===== config.mk =====
export PLATFORM = asap7
export DESIGN_NAME = alarm_ctrl
export DESIGN_NICKNAME = d
export VERILOG_FILES = /design/src/rtl/alarm_pkg.sv /design/src/rtl/mod_counter.sv /design/src/rtl/alarm_ctrl.sv
export SDC_FILE = /design/constraint.sdc
export NUM_CORES = 1
export LEC_CHECK = 0
export BUFFER_PORTS_ARGS = -buffer_cell BUFx2_ASAP7_75t_R
export CAP_MARGIN = 20
export CORE_ASPECT_RATIO = 0.75
export CORE_MARGIN = 1
export CORE_UTILIZATION = 45
export CORNER = TC
export DETAILED_ROUTE_END_ITERATION = 6
export GPL_ROUTABILITY_DRIVEN = 0
export PLACE_DENSITY = 0.66
export SLEW_MARGIN = 5
export SYNTH_ARGS = -nofsm -noshare
export SYNTH_HDL_FRONTEND = slang
export SYNTH_SLANG_ARGS = --single-unit

===== constraint.sdc =====
# times in ps, capacitances in fF
create_clock -name clk -period 472 [get_ports clk]
set_input_delay 94.4 -clock clk [delete_from_list [all_inputs] [get_ports clk]]
set_output_delay 94.4 -clock clk [all_outputs]
set_load 1 [all_outputs]

===== src/rtl/alarm_pkg.sv =====
// ============================================================================
// Module  : alarm_pkg
// Brief   : Shared state encoding, field widths and constants for alarm_ctrl.
// Revision: 1.0
// ============================================================================
`default_nettype none

package alarm_pkg;

    localparam int HOUR_W  = 5;
    localparam int MIN_W   = 6;
    localparam int SEC_W   = 6;
    localparam int STATE_W = 3;

    localparam int HOUR_MOD = 24;
    localparam int MIN_MOD  = 60;

    localparam logic [HOUR_W-1:0] HOUR_MAX = 5'd23;
    localparam logic [MIN_W-1:0]  MIN_MAX  = 6'd59;

    localparam logic [HOUR_W-1:0] RST_AL_HOUR = 5'd6;
    localparam logic [MIN_W-1:0]  RST_AL_MIN  = 6'd0;

    typedef enum logic [STATE_W-1:0] {
        ST_RUN      = 3'd0,
        ST_SET_HR   = 3'd1,
        ST_SET_MIN  = 3'd2,
        ST_SET_AHR  = 3'd3,
        ST_SET_AMIN = 3'd4,
        ST_RING     = 3'd5,
        ST_SNOOZE   = 3'd6
    } state_t;

    function automatic logic [HOUR_W-1:0] hour_inc(input logic [HOUR_W-1:0] v);
        return (v == HOUR_MAX) ? '0 : v + 1'b1;
    endfunction

    function automatic logic [MIN_W-1:0] min_inc(input logic [MIN_W-1:0] v);
        return (v == MIN_MAX) ? '0 : v + 1'b1;
    endfunction

endpackage

`default_nettype wire


===== src/rtl/mod_counter.sv =====
// ============================================================================
// Module  : mod_counter
// Brief   : Modulo-N counter with enable, synchronous clear and carry-out.
// Revision: 1.0
// ============================================================================
`default_nettype none

module mod_counter #(
    parameter int MOD = 60,
    parameter int W   = 6
) (
    input  logic         clk,
    input  logic         rst,
    input  logic         en,
    input  logic         clr,
    output logic [W-1:0] count,
    output logic         carry
);

    localparam logic [W-1:0] c_max = W'(MOD - 1);

    // Carry is only meaningful on the cycle the counter actually wraps.
    assign carry = en & ~clr & (count == c_max);

    always_ff @(posedge clk) begin
        if (!rst) begin
            count <= '0;
        end else if (clr) begin
            count <= '0;
        end else if (en) begin
            count <= carry ? '0 : count + 1'b1;
        end
    end

endmodule

`default_nettype wire


===== src/rtl/alarm_ctrl.sv =====
// ============================================================================
// Module  : alarm_ctrl
// Brief   : Alarm clock controller: timekeeping, set modes, ring and snooze.
//           Optional snooze support is enabled by `define ALARM_CTRL_SNOOZE_EN.
// Revision: 1.0
// ============================================================================
`default_nettype none

module alarm_ctrl
    import alarm_pkg::*;
#(
    parameter int SNOOZE_MIN = 5,
    parameter int RING_SEC   = 60
) (
    input  logic              clk,
    input  logic              rst,
    input  logic              tick_in,
    input  logic              mode_btn,
    input  logic              inc_btn,
    input  logic              alarm_off,
    output logic              div_en,
    output logic [HOUR_W-1:0] hour,
    output logic [MIN_W-1:0]  min,
    output logic [SEC_W-1:0]  sec,
    output logic [HOUR_W-1:0] al_hour,
    output logic [MIN_W-1:0]  al_min,
    output logic [STATE_W-1:0] state,
    output logic              buzzer
);

    if (SNOOZE_MIN < 1 || SNOOZE_MIN > 59) begin : g_bad_snooze_min
        $error("SNOOZE_MIN out of range 1..59");
    end
    if (RING_SEC < 1 || RING_SEC > 255) begin : g_bad_ring_sec
        $error("RING_SEC out of range 1..255");
    end

    localparam logic [7:0] c_ring_load = 8'(RING_SEC);

    state_t      r_state;
    logic [7:0]  r_ring_cnt;

    logic w_inc;
    logic w_set_time;
    logic w_sec_en;
    logic w_min_en;
    logic w_hour_en;
    logic w_sec_co;
    logic w_min_co;
    logic w_hour_co;
    logic w_match;
    logic [MIN_W-1:0]  w_min_nxt;
    logic [HOUR_W-1:0] w_hour_nxt;

    // A simultaneous mode press swallows the increment.
    assign w_inc      = inc_btn & ~mode_btn;
    assign w_set_time = (r_state == ST_SET_HR) || (r_state == ST_SET_MIN);
    assign w_sec_en   = tick_in & ~w_set_time;
    assign w_min_en   = w_sec_co | ((r_state == ST_SET_MIN) & w_inc);
    assign w_hour_en  = (w_sec_co & w_min_co) | ((r_state == ST_SET_HR) & w_inc);

    mod_counter #(.MOD(MIN_MOD), .W(SEC_W)) u_sec (
        .clk   (clk),
        .rst   (rst),
        .en    (w_sec_en),
        .clr   (w_set_time),
        .count (sec),
        .carry (w_sec_co)
    );

    mod_counter #(.MOD(MIN_MOD), .W(MIN_W)) u_min (
        .clk   (clk),
        .rst   (rst),
        .en    (w_min_en),
        .clr   (1'b0),
        .count (min),
        .carry (w_min_co)
    );

    mod_counter #(.MOD(HOUR_MOD), .W(HOUR_W)) u_hour (
        .clk   (clk),
        .rst   (rst),
        .en    (w_hour_en),
        .clr   (1'b0),
        .count (hour),
        .carry (w_hour_co)
    );

    // Compare against the time being written this cycle so RING lands with the :00 update.
    assign w_min_nxt  = w_sec_co ? (w_min_co ? '0 : min + 1'b1) : min;
    assign w_hour_nxt = (w_sec_co & w_min_co) ? (w_hour_co ? '0 : hour + 1'b1) : hour;
    assign w_match    = (r_state == ST_RUN) & w_sec_co &
                        (w_hour_nxt == al_hour) & (w_min_nxt == al_min);

    assign state = r_state;

`ifdef ALARM_CTRL_SNOOZE_EN
    localparam logic [11:0] c_snz_load = 12'(SNOOZE_MIN * 60);
    logic [11:0] r_snz_cnt;
`endif

    always_ff @(posedge clk) begin
        if (!rst) begin
            r_state    <= ST_RUN;
            buzzer     <= 1'b0;
            div_en     <= 1'b0;
            al_hour    <= RST_AL_HOUR;
            al_min     <= RST_AL_MIN;
            r_ring_cnt <= '0;
`ifdef ALARM_CTRL_SNOOZE_EN
            r_snz_cnt  <= '0;
`endif
        end else begin
            case (r_state)
                ST_RUN: begin
                    if (mode_btn) begin
                        r_state <= ST_SET_HR;
                        div_en  <= 1'b0;
                    end else begin
                        div_en <= 1'b1;
                        if (w_match) begin
                            r_state    <= ST_RING;
                            buzzer     <= 1'b1;
                            r_ring_cnt <= c_ring_load;
                        end
                    end
                end
                ST_SET_HR: begin
                    if (mode_btn) begin
                        r_state <= ST_SET_MIN;
                    end
                end
                ST_SET_MIN: begin
                    if (mode_btn) begin
                        r_state <= ST_SET_AHR;
                        div_en  <= 1'b1;
                    end
                end
                ST_SET_AHR: begin
                    if (mode_btn) begin
                        r_state <= ST_SET_AMIN;
                    end else if (w_inc) begin
                        al_hour <= hour_inc(al_hour);
                    end
                end
                ST_SET_AMIN: begin
                    if (mode_btn) begin
                        r_state <= ST_RUN;
                    end else if (w_inc) begin
                        al_min <= min_inc(al_min);
                    end
                end
                ST_RING: begin
                    if (alarm_off || mode_btn) begin
                        r_state <= ST_RUN;
                        buzzer  <= 1'b0;
`ifdef ALARM_CTRL_SNOOZE_EN
                    end else if (inc_btn) begin
                        r_state   <= ST_SNOOZE;
                        buzzer    <= 1'b0;
                        r_snz_cnt <= c_snz_load;
`endif
                    end else if (tick_in) begin
                        if (r_ring_cnt <= 8'd1) begin
                            r_state <= ST_RUN;
                            buzzer  <= 1'b0;
                        end else begin
                            r_ring_cnt <= r_ring_cnt - 1'b1;
                        end
                    end
                end
`ifdef ALARM_CTRL_SNOOZE_EN
                ST_SNOOZE: begin
                    if (alarm_off || mode_btn) begin
                        r_state <= ST_RUN;
                    end else if (tick_in) begin
                        if (r_snz_cnt <= 12'd1) begin
                            r_state    <= ST_RING;
                            buzzer     <= 1'b1;
                            r_ring_cnt <= c_ring_load;
                        end else begin
                            r_snz_cnt <= r_snz_cnt - 1'b1;
                        end
                    end
                end
`endif
                default: begin
                    r_state <= ST_RUN;
                    buzzer  <= 1'b0;
                    div_en  <= 1'b1;
                end
            endcase
        end
    end

endmodule

`default_nettype wire


**Word-level counts from Yosys, hierarchy flattened**

Index checks and enable logic that the tools add are counted.

- Add/sub/neg operators: 6
- $lt $le $gt $ge: 1
- Eq/ne operators: 24
- Multiplexer cells: 32
- Bitwise logic cells: 19
- Reductions and logical operators: 13

Operators by type and width:

| cell | count |
|---|---|
| 2-to-1 mux 8 bit | 5 |
| 2-to-1 mux 3 bit | 9 |
| 2-to-1 mux 6 bit | 4 |
| adder 6 x 1 -> 6 bit (second input constant) | 3 |
| == test 6 bit (second input constant) | 3 |
| != test 2 bit (second input constant) | 9 |
| case mux 3 bit (6 select lines) | 1 |
| case mux 8 bit (2 select lines) | 1 |
| 2-to-1 mux 5 bit | 3 |
| bitwise AND 1 bit | 12 |
| adder 5 x 1 -> 5 bit (second input constant) | 2 |
| == test 5 bit (second input constant) | 2 |
| != test 3 bit (second input constant) | 3 |
| less-or-equal comparator 8 x 1 -> 1 bit (second input constant) | 1 |
| OR reduction 4 bit | 2 |
| subtractor 8 x 1 -> 8 bit (second input constant) | 1 |
| 2-to-1 mux 1 bit | 7 |
| AND reduction 7 bit | 1 |
| == test 3 x 2 -> 1 bit (second input constant) | 2 |
| == test 3 bit (second input constant) | 2 |
| == test 6 bit | 1 |
| case mux 1 bit (3 select lines) | 2 |
| AND reduction 3 bit | 2 |
| AND reduction 6 bit | 1 |
| 10 further kinds | 16 |

- Register bits: 41
- Input port bits: 6
- Output and inout bits: 33
- Word-level logic and storage cells: 104

**Logic depth before layout (Yosys ltp)**

Gate-level depths: netlist (run 1).

- Depth after elaboration: 19
- Mapped depth: 10
- Gate-level depth less buffers: 9

**Modules after synthesis**

Synthesis (run 1) repeated with hierarchy kept, for this count alone.

- Cell total of the unflattened synthesis: 343
- Area total of the unflattened synthesis: 39.556 um2

By module, submodules not included:

| module | times used | cells an instance | area an instance (um2) | sequential area each (um2) |
|---|---|---|---|---|
| alarm_ctrl | 1 | 237 | 26.842 | 6.998 |
| mod_counter (u_min ...) | 2 | 37 | 4.389 | 1.750 |
| mod_counter (u_hour) | 1 | 32 | 3.937 | 1.458 |

**Least setup slack after synthesis (run 1)**

No wires, ideal clock.

- Path type: reg-to-reg
- Start point: register u_min.count[1]
- End point: register r_ring_cnt[4]
- Setup time: 21.4 ps
- Arrival: 412.0 ps
- Required time: 450.6 ps
- Slack: 38.7 ps
- Stages on the path, launching flop included: 10
- Path buffers: 0
- Period minus slack after synthesis: 433.3 ps
- Path through: DFFHQNx1 -> OR4x1 -> OR4x1 -> OR4x2 -> AND3x1 -> OR5x1 -> OR5x1 -> OA21x2 -> OR4x1 -> AOI21x1

- Longest elaborated chain between the ends: 12
- Elaborated cells between the ends (all ways): 16
- Those cells by class: add/sub (1); eq/ne (4); mux (4); bitwise (6); reduce/logical (1)

RTL lines:

| what | line | source |
|---|---|---|
| start: declaration | mod_counter.sv:16 | `output logic [W-1:0] count,` |
| start signal: assignment | mod_counter.sv:31 | `count <= carry ? '0 : count + 1'b1;` |
| == test 6 bit | mod_counter.sv:23 | `assign carry = en & ~clr & (count == c_max);` |
| bitwise AND 1 bit | mod_counter.sv:23 |  |
| bitwise AND 1 bit | alarm_ctrl.sv:60, alarm_ctrl.sv:91 |  |
| OR 1 bit | alarm_ctrl.sv:60 | `assign w_hour_en = (w_sec_co & w_min_co) \| ((r_state == ST_SET_HR) & w_inc);` |
| bitwise AND 1 bit | mod_counter.sv:23 |  |
| 2-to-1 mux 5 bit (2 in series) | alarm_ctrl.sv:91 | `assign w_hour_nxt = (w_sec_co & w_min_co) ? (w_hour_co ? '0 : hour + 1'b1) : hour;` |
| == test 5 bit | alarm_ctrl.sv:93 | `(w_hour_nxt == al_hour) & (w_min_nxt == al_min);` |
| bitwise AND 1 bit | alarm_ctrl.sv:92 | `assign w_match = (r_state == ST_RUN) & w_sec_co &` |
| bitwise AND 1 bit * | alarm_ctrl.sv:93 |  |
| != test 2 bit (no line) * | n/a |  |
| AND reduction 6 bit (no line) * | n/a |  |
| end signal: assignment | alarm_ctrl.sv:124 | `r_ring_cnt <= c_ring_load;` |
| end signal: assignment | alarm_ctrl.sv:168 | `r_ring_cnt <= r_ring_cnt - 1'b1;` |
| end: declaration | alarm_ctrl.sv:41 | `logic [7:0] r_ring_cnt;` |

Every way passes the cells marked *; elsewhere a longest branch is shown, timed or not.
A chain may end at the register's enable or synchronous reset.

**Worst setup path after layout (run 1)**

- Start point: register u_min.count[4]
- End point: register r_ring_cnt[4]

The elaborated chain is that of the path after synthesis.

==> results of run 1 <==
-- where the power goes --
part           total, uW  switching, uW  internal [uW]
Sequential           122           8.50            113
Combinational       81.0           43.7           37.2
Clock               65.0           34.5           30.6
Total                268           86.7            181
-- cell usage in the layout, fill, tap and decap left out, types with 2 or more instances in the layout --
| cell | n |
|---|---|
| BUFx2 | 44 |
| INVx1 | 42 |
| DFFHQNx1 | 41 |
| AND3x1 | 28 |
| AND2x2 | 22 |
| AO21x1 | 22 |
| OR3x1 | 20 |
| XNOR2x2 | 19 |
| NAND2x1 | 16 |
| NOR2x1 | 13 |
| OR4x1 | 10 |
| OA211x2 | 10 |
| BUFx3 | 10 |
| AOI21x1 | 9 |
| OA21x2 | 9 |
| OAI21x1 | 7 |
| OR2x2 | 6 |
| OR5x1 | 5 |
| AND4x1 | 4 |
| XOR2x2 | 4 |
| OR4x2 | 4 |
| INVx2 | 2 |
| OAI22x1 | 2 |
| BUFx10 | 2 |
-- final cells by class --
class                   count  share of cell area [%]
multi-input cells         216                    53.1
well taps                  56                    3.82
flip-flops and latches     41                    28.0
repair buffers             48                    8.53
inverters                  44                    4.57
clock buffers               8                    1.98
-- registers in the layout, indices dropped and copies added (netlist names) --
signal,flops
al_hour,5
al_min,6
buzzer,1
div_en,1
r_ring_cnt,8
state,3
u_hour.count,5
u_min.count,6
u_sec.count,6
-- through the flow --
step / worst slack [ps] / total power [uW] / instance area [um2]
3_3_place_gp: 41.2 / 206 / 41.9
6_report: 26.5 / 268 / 42.7
4_1_cts: 29.8 / 268 / 42.7
2_1_floorplan: 38.7 / 195 / 37.5
3_5_place_dp: 35.8 / 207 / 41.9
5_1_grt: 19.9 / 274 / 42.7
-- logic make-up (layout without fill, tap and decap cells) --
kind of cell              after synthesis  after routing
and+or+nand+nor                       129            129
AOI/OAI and AO/OA                      63             63
buffers and inverters                  53            100
DFF                                    41             41
xor gates and xnor gates               24             24
-- routing by layer --
metal | GRT usage [%] | up-vias | share of wire [%]
M7 | 0 | - | 0
M6 | 0 | 0 | 0
M5 | 1.61 | 0 | 2.0
M4 | 2.70 | 27 | 9.8
M3 | 12.4 | 148 | 42
M2 | 20.1 | 1535 | 46
M1 | - | 1147 | -
-- path summary, 6_finish.rpt --
path	from	to	slack, ps	cells past startpoint
setup / recovery	u_min.count[4]$_SDFFE_PN0P_	r_ring_cnt[4]$_SDFFE_PN0P_	27	9
hold / removal	buzzer$_SDFFE_PN0P_	buzzer$_SDFFE_PN0P_	54	1
setup reg to reg	u_min.count[4]$_SDFFE_PN0P_	r_ring_cnt[4]$_SDFFE_PN0P_	27	9
hold reg to reg	buzzer$_SDFFE_PN0P_	buzzer$_SDFFE_PN0P_	54	1
-- worst register-to-register path, stage by stage (launching register included) --
cell and delay [ps]:
DFFHQNx1 66, OR4x1 53, OR4x1 47, OR4x2 54
AND3x1 22, OR5x1 45, OR5x1 52, OA21x2 37
OR4x1 42, AOI21x1 13
==> results.cfg, run 1 <==
[power]
powerDensity_mw_per_mm2 = 6270
peakVddDrop_v = 0.00196
p_leak_uw = 0.0436

[critical_path]
crit_fanout = 6
worstSetupEndpointType = flip-flop
path_cells = OR4x1, OR4x1, OR4x2, AND3x1, OR5x1, OR5x1, OA21x2, OR4x1, AOI21x1
crit_required_ps = 511
crit_type = reg -> reg
crit_slowest_cell = DFFHQNx1
slowest_delay_ps = 66
path_buf_inv = 0
startpoint_type = flip-flop
path_delay_family = simple AND/OR/NAND/NOR gates
worstPathArrival_ps = 484
crit_path_frequent_cell = OR4x1

[synth]
yosys-top-cells-count = INVx1, DFFHQNx1, AND3x1, AND2x2, AO21x1
yosys_warnings = 1
synth_area_per_cell_um2 = 0.121
synth_cells = 310
synth-async-reset-ratio_pct = 0
synth.most_common_cell = INVx1
synth.largest_area_cell = DFFHQNx1
syn-num-nets = 316
yosysUniqueCellTypes = 31
synth_top_flop_cell = DFFHQNx1
synth-xor-area-share_pct = 10.3
yosys_register_bits = 41
synth-compound-area-share_pct = 18.7
synth_comb_area_leader = simple AND/OR/NAND/NOR gates
synth-simple-area-share_pct = 31.6
synth_area_leaders = DFFHQNx1, XNOR2x2, AND3x1, AND2x2, AO21x1
netlist_area_um2 = 37.5
seq_area_frac_synth_pct = 31.9
synthAdderAreaFrac_pct = 0
synth_top_area_share_pct = 31.9

[layout]
stdcell_count = 413
syn2layout_area_growth_pct = 14.0
layout.nets = 362
seqCellArea_um2 = 12.0
fin_util_pct = 53.9
fill_cells = 443
multiInputGateArea_um2 = 22.7
layout-drive-gt1-share_pct = 37.5
antenna_cells = 0

[place]
hpwlAfterDp_um = 585
port_buffers = 38
dp_cells = 405

[drt]
route.m3.wl_um = 314
routedWlPerCell_um = 1.82
wl_m4_um = 74
antenna_left = 0
via_per_inst = 6.92
dr.pass1.iters = 4
wirelength_um = 753
wl_m2_um = 348
num_vias = 2857
drc = 0
drt-initial-drc-count = 50

[floorplanning]
placementRows = 28
fp.dieW_um = 12.5
dieArea_um2 = 124
initial_core_util_pct = 47.3
ioPinCount = 39
coreArea_um2 = 79.2
die_h_um = 9.90

[global_route]
grt_pass1_wl_um = 1190
grt_max_degree = 33
grtUsageTotal_pct = 7.48
overflow = 0
grt_pass1_vias = 2517

[clock_network]
clock_path_buffers = 2
cts_made_buffers = 5
tritoncts = done
ctsHoldBuffers = 0
post-cts-setup-buffers = 0
clkTransAtPathRegs_ps = 38
cts_root_buffer = BUFx2
htreeDepth = 2
clock_latency_ps = 56
clock_sinks = 41
cts_resized = 0

[timing]
tns_ps = 0
min_period_over_period_pct = 94.4
worstMarginPinSlew_ps = 117
relSlewSlack_pct = 63.3
clock_skew_ps = 5.90
setup_viol = 0
fmax_mhz = 2240
rsz0062_at_grt = no
final_max_slew_viol_count = 0
hold_viol = 0
hold_ws_ps = 54.1
fin_crit_ps = 445

[flow_run]
cap_violations = 0

[outcome]
status = completed

[worst_hold_path]
worstHoldPathType = reg -> reg
(Power assumes the default switching activity.)
==> run 2, diff against run 1 <==
ABC_AREA = 1   (was not set)
==> results.cfg, run 2 <==
[synth]
synth_top_flop_cell = DFFHQNx1
yosysUniqueCellTypes = 36
synthAdderAreaFrac_pct = 0
yosys_register_bits = 41
synth.largest_area_cell = DFFHQNx1
yosys-top-cells-count = INVx1, DFFHQNx1, NAND2x1, NOR2x1, AOI21x1
synth-async-reset-ratio_pct = 0
synth_area_per_cell_um2 = 0.122
synth_comb_area_leader = simple AND/OR/NAND/NOR gates
synth_top_area_share_pct = 27.3
netlist_area_um2 = 43.8
synth_cells = 358
yosys_warnings = 1
synth_area_leaders = DFFHQNx1, AOI21x1, NAND2x1, NOR2x1, XOR2x2
seq_area_frac_synth_pct = 27.3
synth-compound-area-share_pct = 24.9
synth-xor-area-share_pct = 7.03
syn-num-nets = 364
synth-simple-area-share_pct = 31.7
synth.most_common_cell = INVx1

[clock_network]
cts_resized = 0
clock_path_buffers = 2
cts_made_buffers = 5
clock_latency_ps = 57
ctsHoldBuffers = 0
clock_sinks = 41
htreeDepth = 2
cts_root_buffer = BUFx4
tritoncts = done
clkTransAtPathRegs_ps = 25
post-cts-setup-buffers = 0

[drt]
dr.pass1.iters = 3
drt-initial-drc-count = 50
routedWlPerCell_um = 1.69
antenna_left = 0
wirelength_um = 782
via_per_inst = 6.49
num_vias = 3005
drc = 0

[critical_path]
crit_required_ps = 513
crit_fanout = 7
crit_type = reg -> reg
worstPathArrival_ps = 492
startpoint_type = flip-flop
r2r_slack_ps = 22
worstSetupEndpointType = flip-flop

[global_route]
grt_pass1_vias = 2799
overflow = 0
grt_pass1_wl_um = 1280
grtUsageTotal_pct = 7.12
grt_max_degree = 19

[timing]
final_max_slew_viol_count = 0
worstMarginPinSlew_ps = 189
hold_viol = 0
fin_crit_ps = 450
clock_skew_ps = 3.29
fmax_mhz = 2220
relSlewSlack_pct = 41.0
tns_ps = 0
rsz0062_at_grt = no
min_period_over_period_pct = 95.4
setup_viol = 0

[layout]
antenna_cells = 0
top_register = r_ring_cnt
largest_register_ffs = 8
final_common_cell = INVx1
stdcell_count = 463
layout-drive-gt1-share_pct = 32.9
syn2layout_area_growth_pct = 11.4
layout.nets = 406
fill_cells = 523
final_cell_mix = INVx1, DFFHQNx1, NAND2x1, BUFx2, NOR2x1

[place]
dp_cells = 455
port_buffers = 38
hpwlAfterDp_um = 623

[power]
powerDensity_mw_per_mm2 = 6240
peakVddDrop_v = 0.00151
p_leak_uw = 0.0468

[floorplanning]
ioPinCount = 39
placementRows = 31
coreArea_um2 = 94.9
initial_core_util_pct = 46.1
fp.dieW_um = 13.4
die_h_um = 10.5
dieArea_um2 = 141

[worst_hold_path]
worstHoldPathType = reg -> reg

[flow_run]
cap_violations = 0

[outcome]
status = completed
run 2: cell types whose count changed after synthesis, moves of 9 or more:
cell / change
NAND2x1: +23
NOR2x1: +20
AND2x2: -12
XOR2x2: +11
AOI21x1: +23
AND3x1: -9
OR3x1: -14
XNOR2x2: -17
OA21x2: +12
OAI21x1: +11
run 2: metrics by stage:
stage               hold slack [ps]  area, um2  total power, uW  setup WS, ps  utilization [%]
finish                         53.1       48.7              304          21.5             51.4
global route                   55.6       48.7              315          4.03             51.4
CTS                            53.8       48.7              306          22.6             51.4
detailed placement             53.9       47.7              234          27.5             50.3
global placement               53.1       47.7              234          30.7             50.3
floorplan                      51.4       43.8              218          42.9                -
run 2: critical path, cell delays in order, from the launching register on:
cell,delay [ps]
DFFHQNx1,90
NAND2x1,50
NOR2x2,26
NOR3x2,32
NAND3x2,30
INVx4,16
NAND2x1,11
AOI21x1,14
NOR2x1,13
NAND2x1,23
NOR3x2,19
NAND2x1,15
OAI21x1,17
BUFx3,31
AO21x1,27
AOI21x1,13
run 2: final timing paths:
| check | start | to | depth (start not counted) |
|---|---|---|---|
| hold / removal | buzzer$_SDFFE_PN0P_ | buzzer$_SDFFE_PN0P_ | 1 |
| setup reg to reg | state[2]$_SDFFE_PN0P_ | r_ring_cnt[3]$_SDFFE_PN0P_ | 15 |
| setup / recovery | state[2]$_SDFFE_PN0P_ | r_ring_cnt[3]$_SDFFE_PN0P_ | 15 |
| hold reg to reg | buzzer$_SDFFE_PN0P_ | buzzer$_SDFFE_PN0P_ | 1 |
run 2: area by class of cell:
class / instances / area (um2) / area share, %
Clock buffer: 8 / 0.991 / 2.03
Inverter: 59 / 2.90 / 5.95
Multi-Input combinational cell: 250 / 27.9 / 57.2
Sequential cell: 41 / 12.0 / 24.5
Tap cell: 62 / 1.81 / 3.71
Timing Repair Buffer: 43 / 3.21 / 6.58
run 2: cells by family after synthesis:
kind of cell / after synthesis
AND/OR/NAND/NOR: 131
AO/OA/AOI/OAI: 100
buffers and inverters: 67
flip-flops: 41
XOR/XNOR: 19
run 2: report_power, final:
part | internal (uW) | total, uW | switching (uW)
registers | 115 | 126 | 11.4
logic | 42.7 | 103 | 60.2
clock network | 39.0 | 74.8 | 35.8
total | 197 | 304 | 107
run 2: routing by layer:
metal  wire length, um  share of wire (%)  vias up  global-route usage, %
M6                   0                  0        0                      0
M5                  20                2.6        0                   1.75
M4                  57                7.3       28                   2.85
M2                 366                 47     1633                   18.0
M3                 338                 43      110                   12.2
M7                   0                  0        -                      0
M1                   -                  -     1234                      -
==> run 3, diff against run 2 <==
REMOVE_ABC_BUFFERS = 1   (was not set)
SLEW_MARGIN = 25   (was 5)
==> results.cfg, run 3 (same netlist as run 2, synthesis figures left out) <==
[drt]
wl_m2_um = 363
routedWlPerCell_um = 1.69
via_per_inst = 6.46
num_vias = 3012
antenna_left = 0
route.m3.wl_um = 355
wirelength_um = 786
highest-signal-layer = M5
drt-initial-drc-count = 75
dr.pass1.iters = 3
wl_m4_um = 43
drc = 0

[floorplanning]
ioPinCount = 39
dieArea_um2 = 141
die_h_um = 10.5
initial_core_util_pct = 46.1
fp.dieW_um = 13.4
placementRows = 31
coreArea_um2 = 94.9

[critical_path]
crit_path_frequent_cell = AOI21x1
path_buf_inv = 1
r2r_slack_ps = 25
worstSetupEndpointType = flip-flop
crit_fanout = 10
worst-r2r-cell-count = 14
slowest_delay_ps = 88
crit_required_ps = 518
reg2reg_to = r_ring_cnt[0]$_SDFFE_PN0P_
crit_slowest_cell = DFFHQNx1
path_cells = INVx8, NAND3x2, NAND3x2, NOR2x2, AOI21x1, OAI21x1, AOI21x1, XOR2x1, NOR2x2, NAND2x1, OAI21x1, AND2x4, NAND2x1, AOI21x1
path_delay_family = simple AND/OR/NAND/NOR gates
worstPathArrival_ps = 493
startpoint_type = flip-flop
crit_type = reg -> reg
reg2reg_from = state[1]$_SDFFE_PN0P_

[global_route]
grtUsageTotal_pct = 7.20
overflow = 0
grt_pass1_vias = 2932
grt_pass1_wl_um = 1320
grt_max_degree = 19

[clock_network]
post-cts-setup-buffers = 0
cts_made_buffers = 5
tritoncts = done
clkTransAtPathRegs_ps = 27
clock_path_buffers = 2
clock_sinks = 41
cts_resized = 0
htreeDepth = 2
ctsHoldBuffers = 0
clock_latency_ps = 58
cts_root_buffer = BUFx4

[power]
total_power_uw = 290
powerDensity_mw_per_mm2 = 5940
peakVddDrop_v = 0.00136
p_leak_uw = 0.0470

[layout]
antenna_cells = 0
multiInputGateArea_um2 = 27.9
layout-drive-gt1-share_pct = 33.7
fill_cells = 521
fin_area_um2 = 48.8
final_common_cell = INVx1
seqCellArea_um2 = 12.0
top_register = r_ring_cnt
layout.nets = 409
stdcell_count = 466
final_cell_mix = INVx1, DFFHQNx1, NAND2x1, BUFx2, NOR2x1
syn2layout_area_growth_pct = 11.5
largest_register_ffs = 8

[timing]
final_max_slew_viol_count = 0
clock_skew_ps = 4.44
fin_crit_ps = 447
relSlewSlack_pct = 63.0
hold_viol = 0
rsz0062_at_grt = no
min_period_over_period_pct = 94.8
setup_viol = 0
worstMarginPinSlew_ps = 118
tns_ps = 0
setup_slack_ps = 24.6
fmax_mhz = 2240

[worst_hold_path]
holdPathEnd = buzzer$_SDFFE_PN0P_
hold_depth = 1
worstHoldPathType = reg -> reg
min_from = buzzer$_SDFFE_PN0P_

[place]
port_buffers = 38
dp_cells = 458
hpwlAfterDp_um = 621
place_area_um2 = 48.0
dp_slack_ps = 19.8

[flow_run]
cap_violations = 0

[outcome]
status = completed
[run 3: changes by cell type in the layout (fill, tap and decap cells not counted), sizes merged]
cell  previous run  this run
INV             59        61
BUF             51        52
[run 3: per-stage QoR]
stage | hold WS (ps) | utilization (%)
after global placement | 54.0 | 50.6
after detailed placement | 53.6 | 50.6
after CTS | 53.5 | 51.4
final | 53.1 | 51.4
after global routing | 54.6 | 51.4
after floorplan | 51.2 | -
[run 3: how the worst max path moves through the flow]
stage                                from                    endpoint  slack, ps  cells past startpoint
floorplan           state[1]$_SDFFE_PN0P_  r_ring_cnt[4]$_SDFFE_PN0P_         35                     14
global placement                 mode_btn  r_ring_cnt[3]$_SDFFE_PN0P_         22                     16
detailed placement               mode_btn  r_ring_cnt[0]$_SDFFE_PN0P_         20                     16
CTS                 state[2]$_SDFFE_PN0P_       state[1]$_SDFFE_PN0P_         23                     15
global route        state[1]$_SDFFE_PN0P_  r_ring_cnt[0]$_SDFFE_PN0P_          3                     14
finish              state[1]$_SDFFE_PN0P_  r_ring_cnt[0]$_SDFFE_PN0P_         25                     14
[run 3: cell type report]
type | count | area share, %
clock inverters | 2 | 0.359
clock buffers | 6 | 1.20
multi-input cells | 250 | 57.1
inverters | 59 | 5.95
repair buffers | 46 | 7.11
flip-flops and latches | 41 | 24.5
well taps | 62 | 3.71
[run 3: layer usage]
metal	up-vias	GRT usage (%)
M1	1239	-
M2	1630	18.2
M3	118	12.8
M4	25	1.89
M5	0	2.23
M6	0	0
M7	-	0
[run 3: power by group]
group / total [uW] / internal, uW / switching, uW
clock: 60.3 / 23.6 / 36.7
combinational: 103 / 43.0 / 60.2
sequential: 126 / 115 / 11.0
total: 290 / 182 / 108
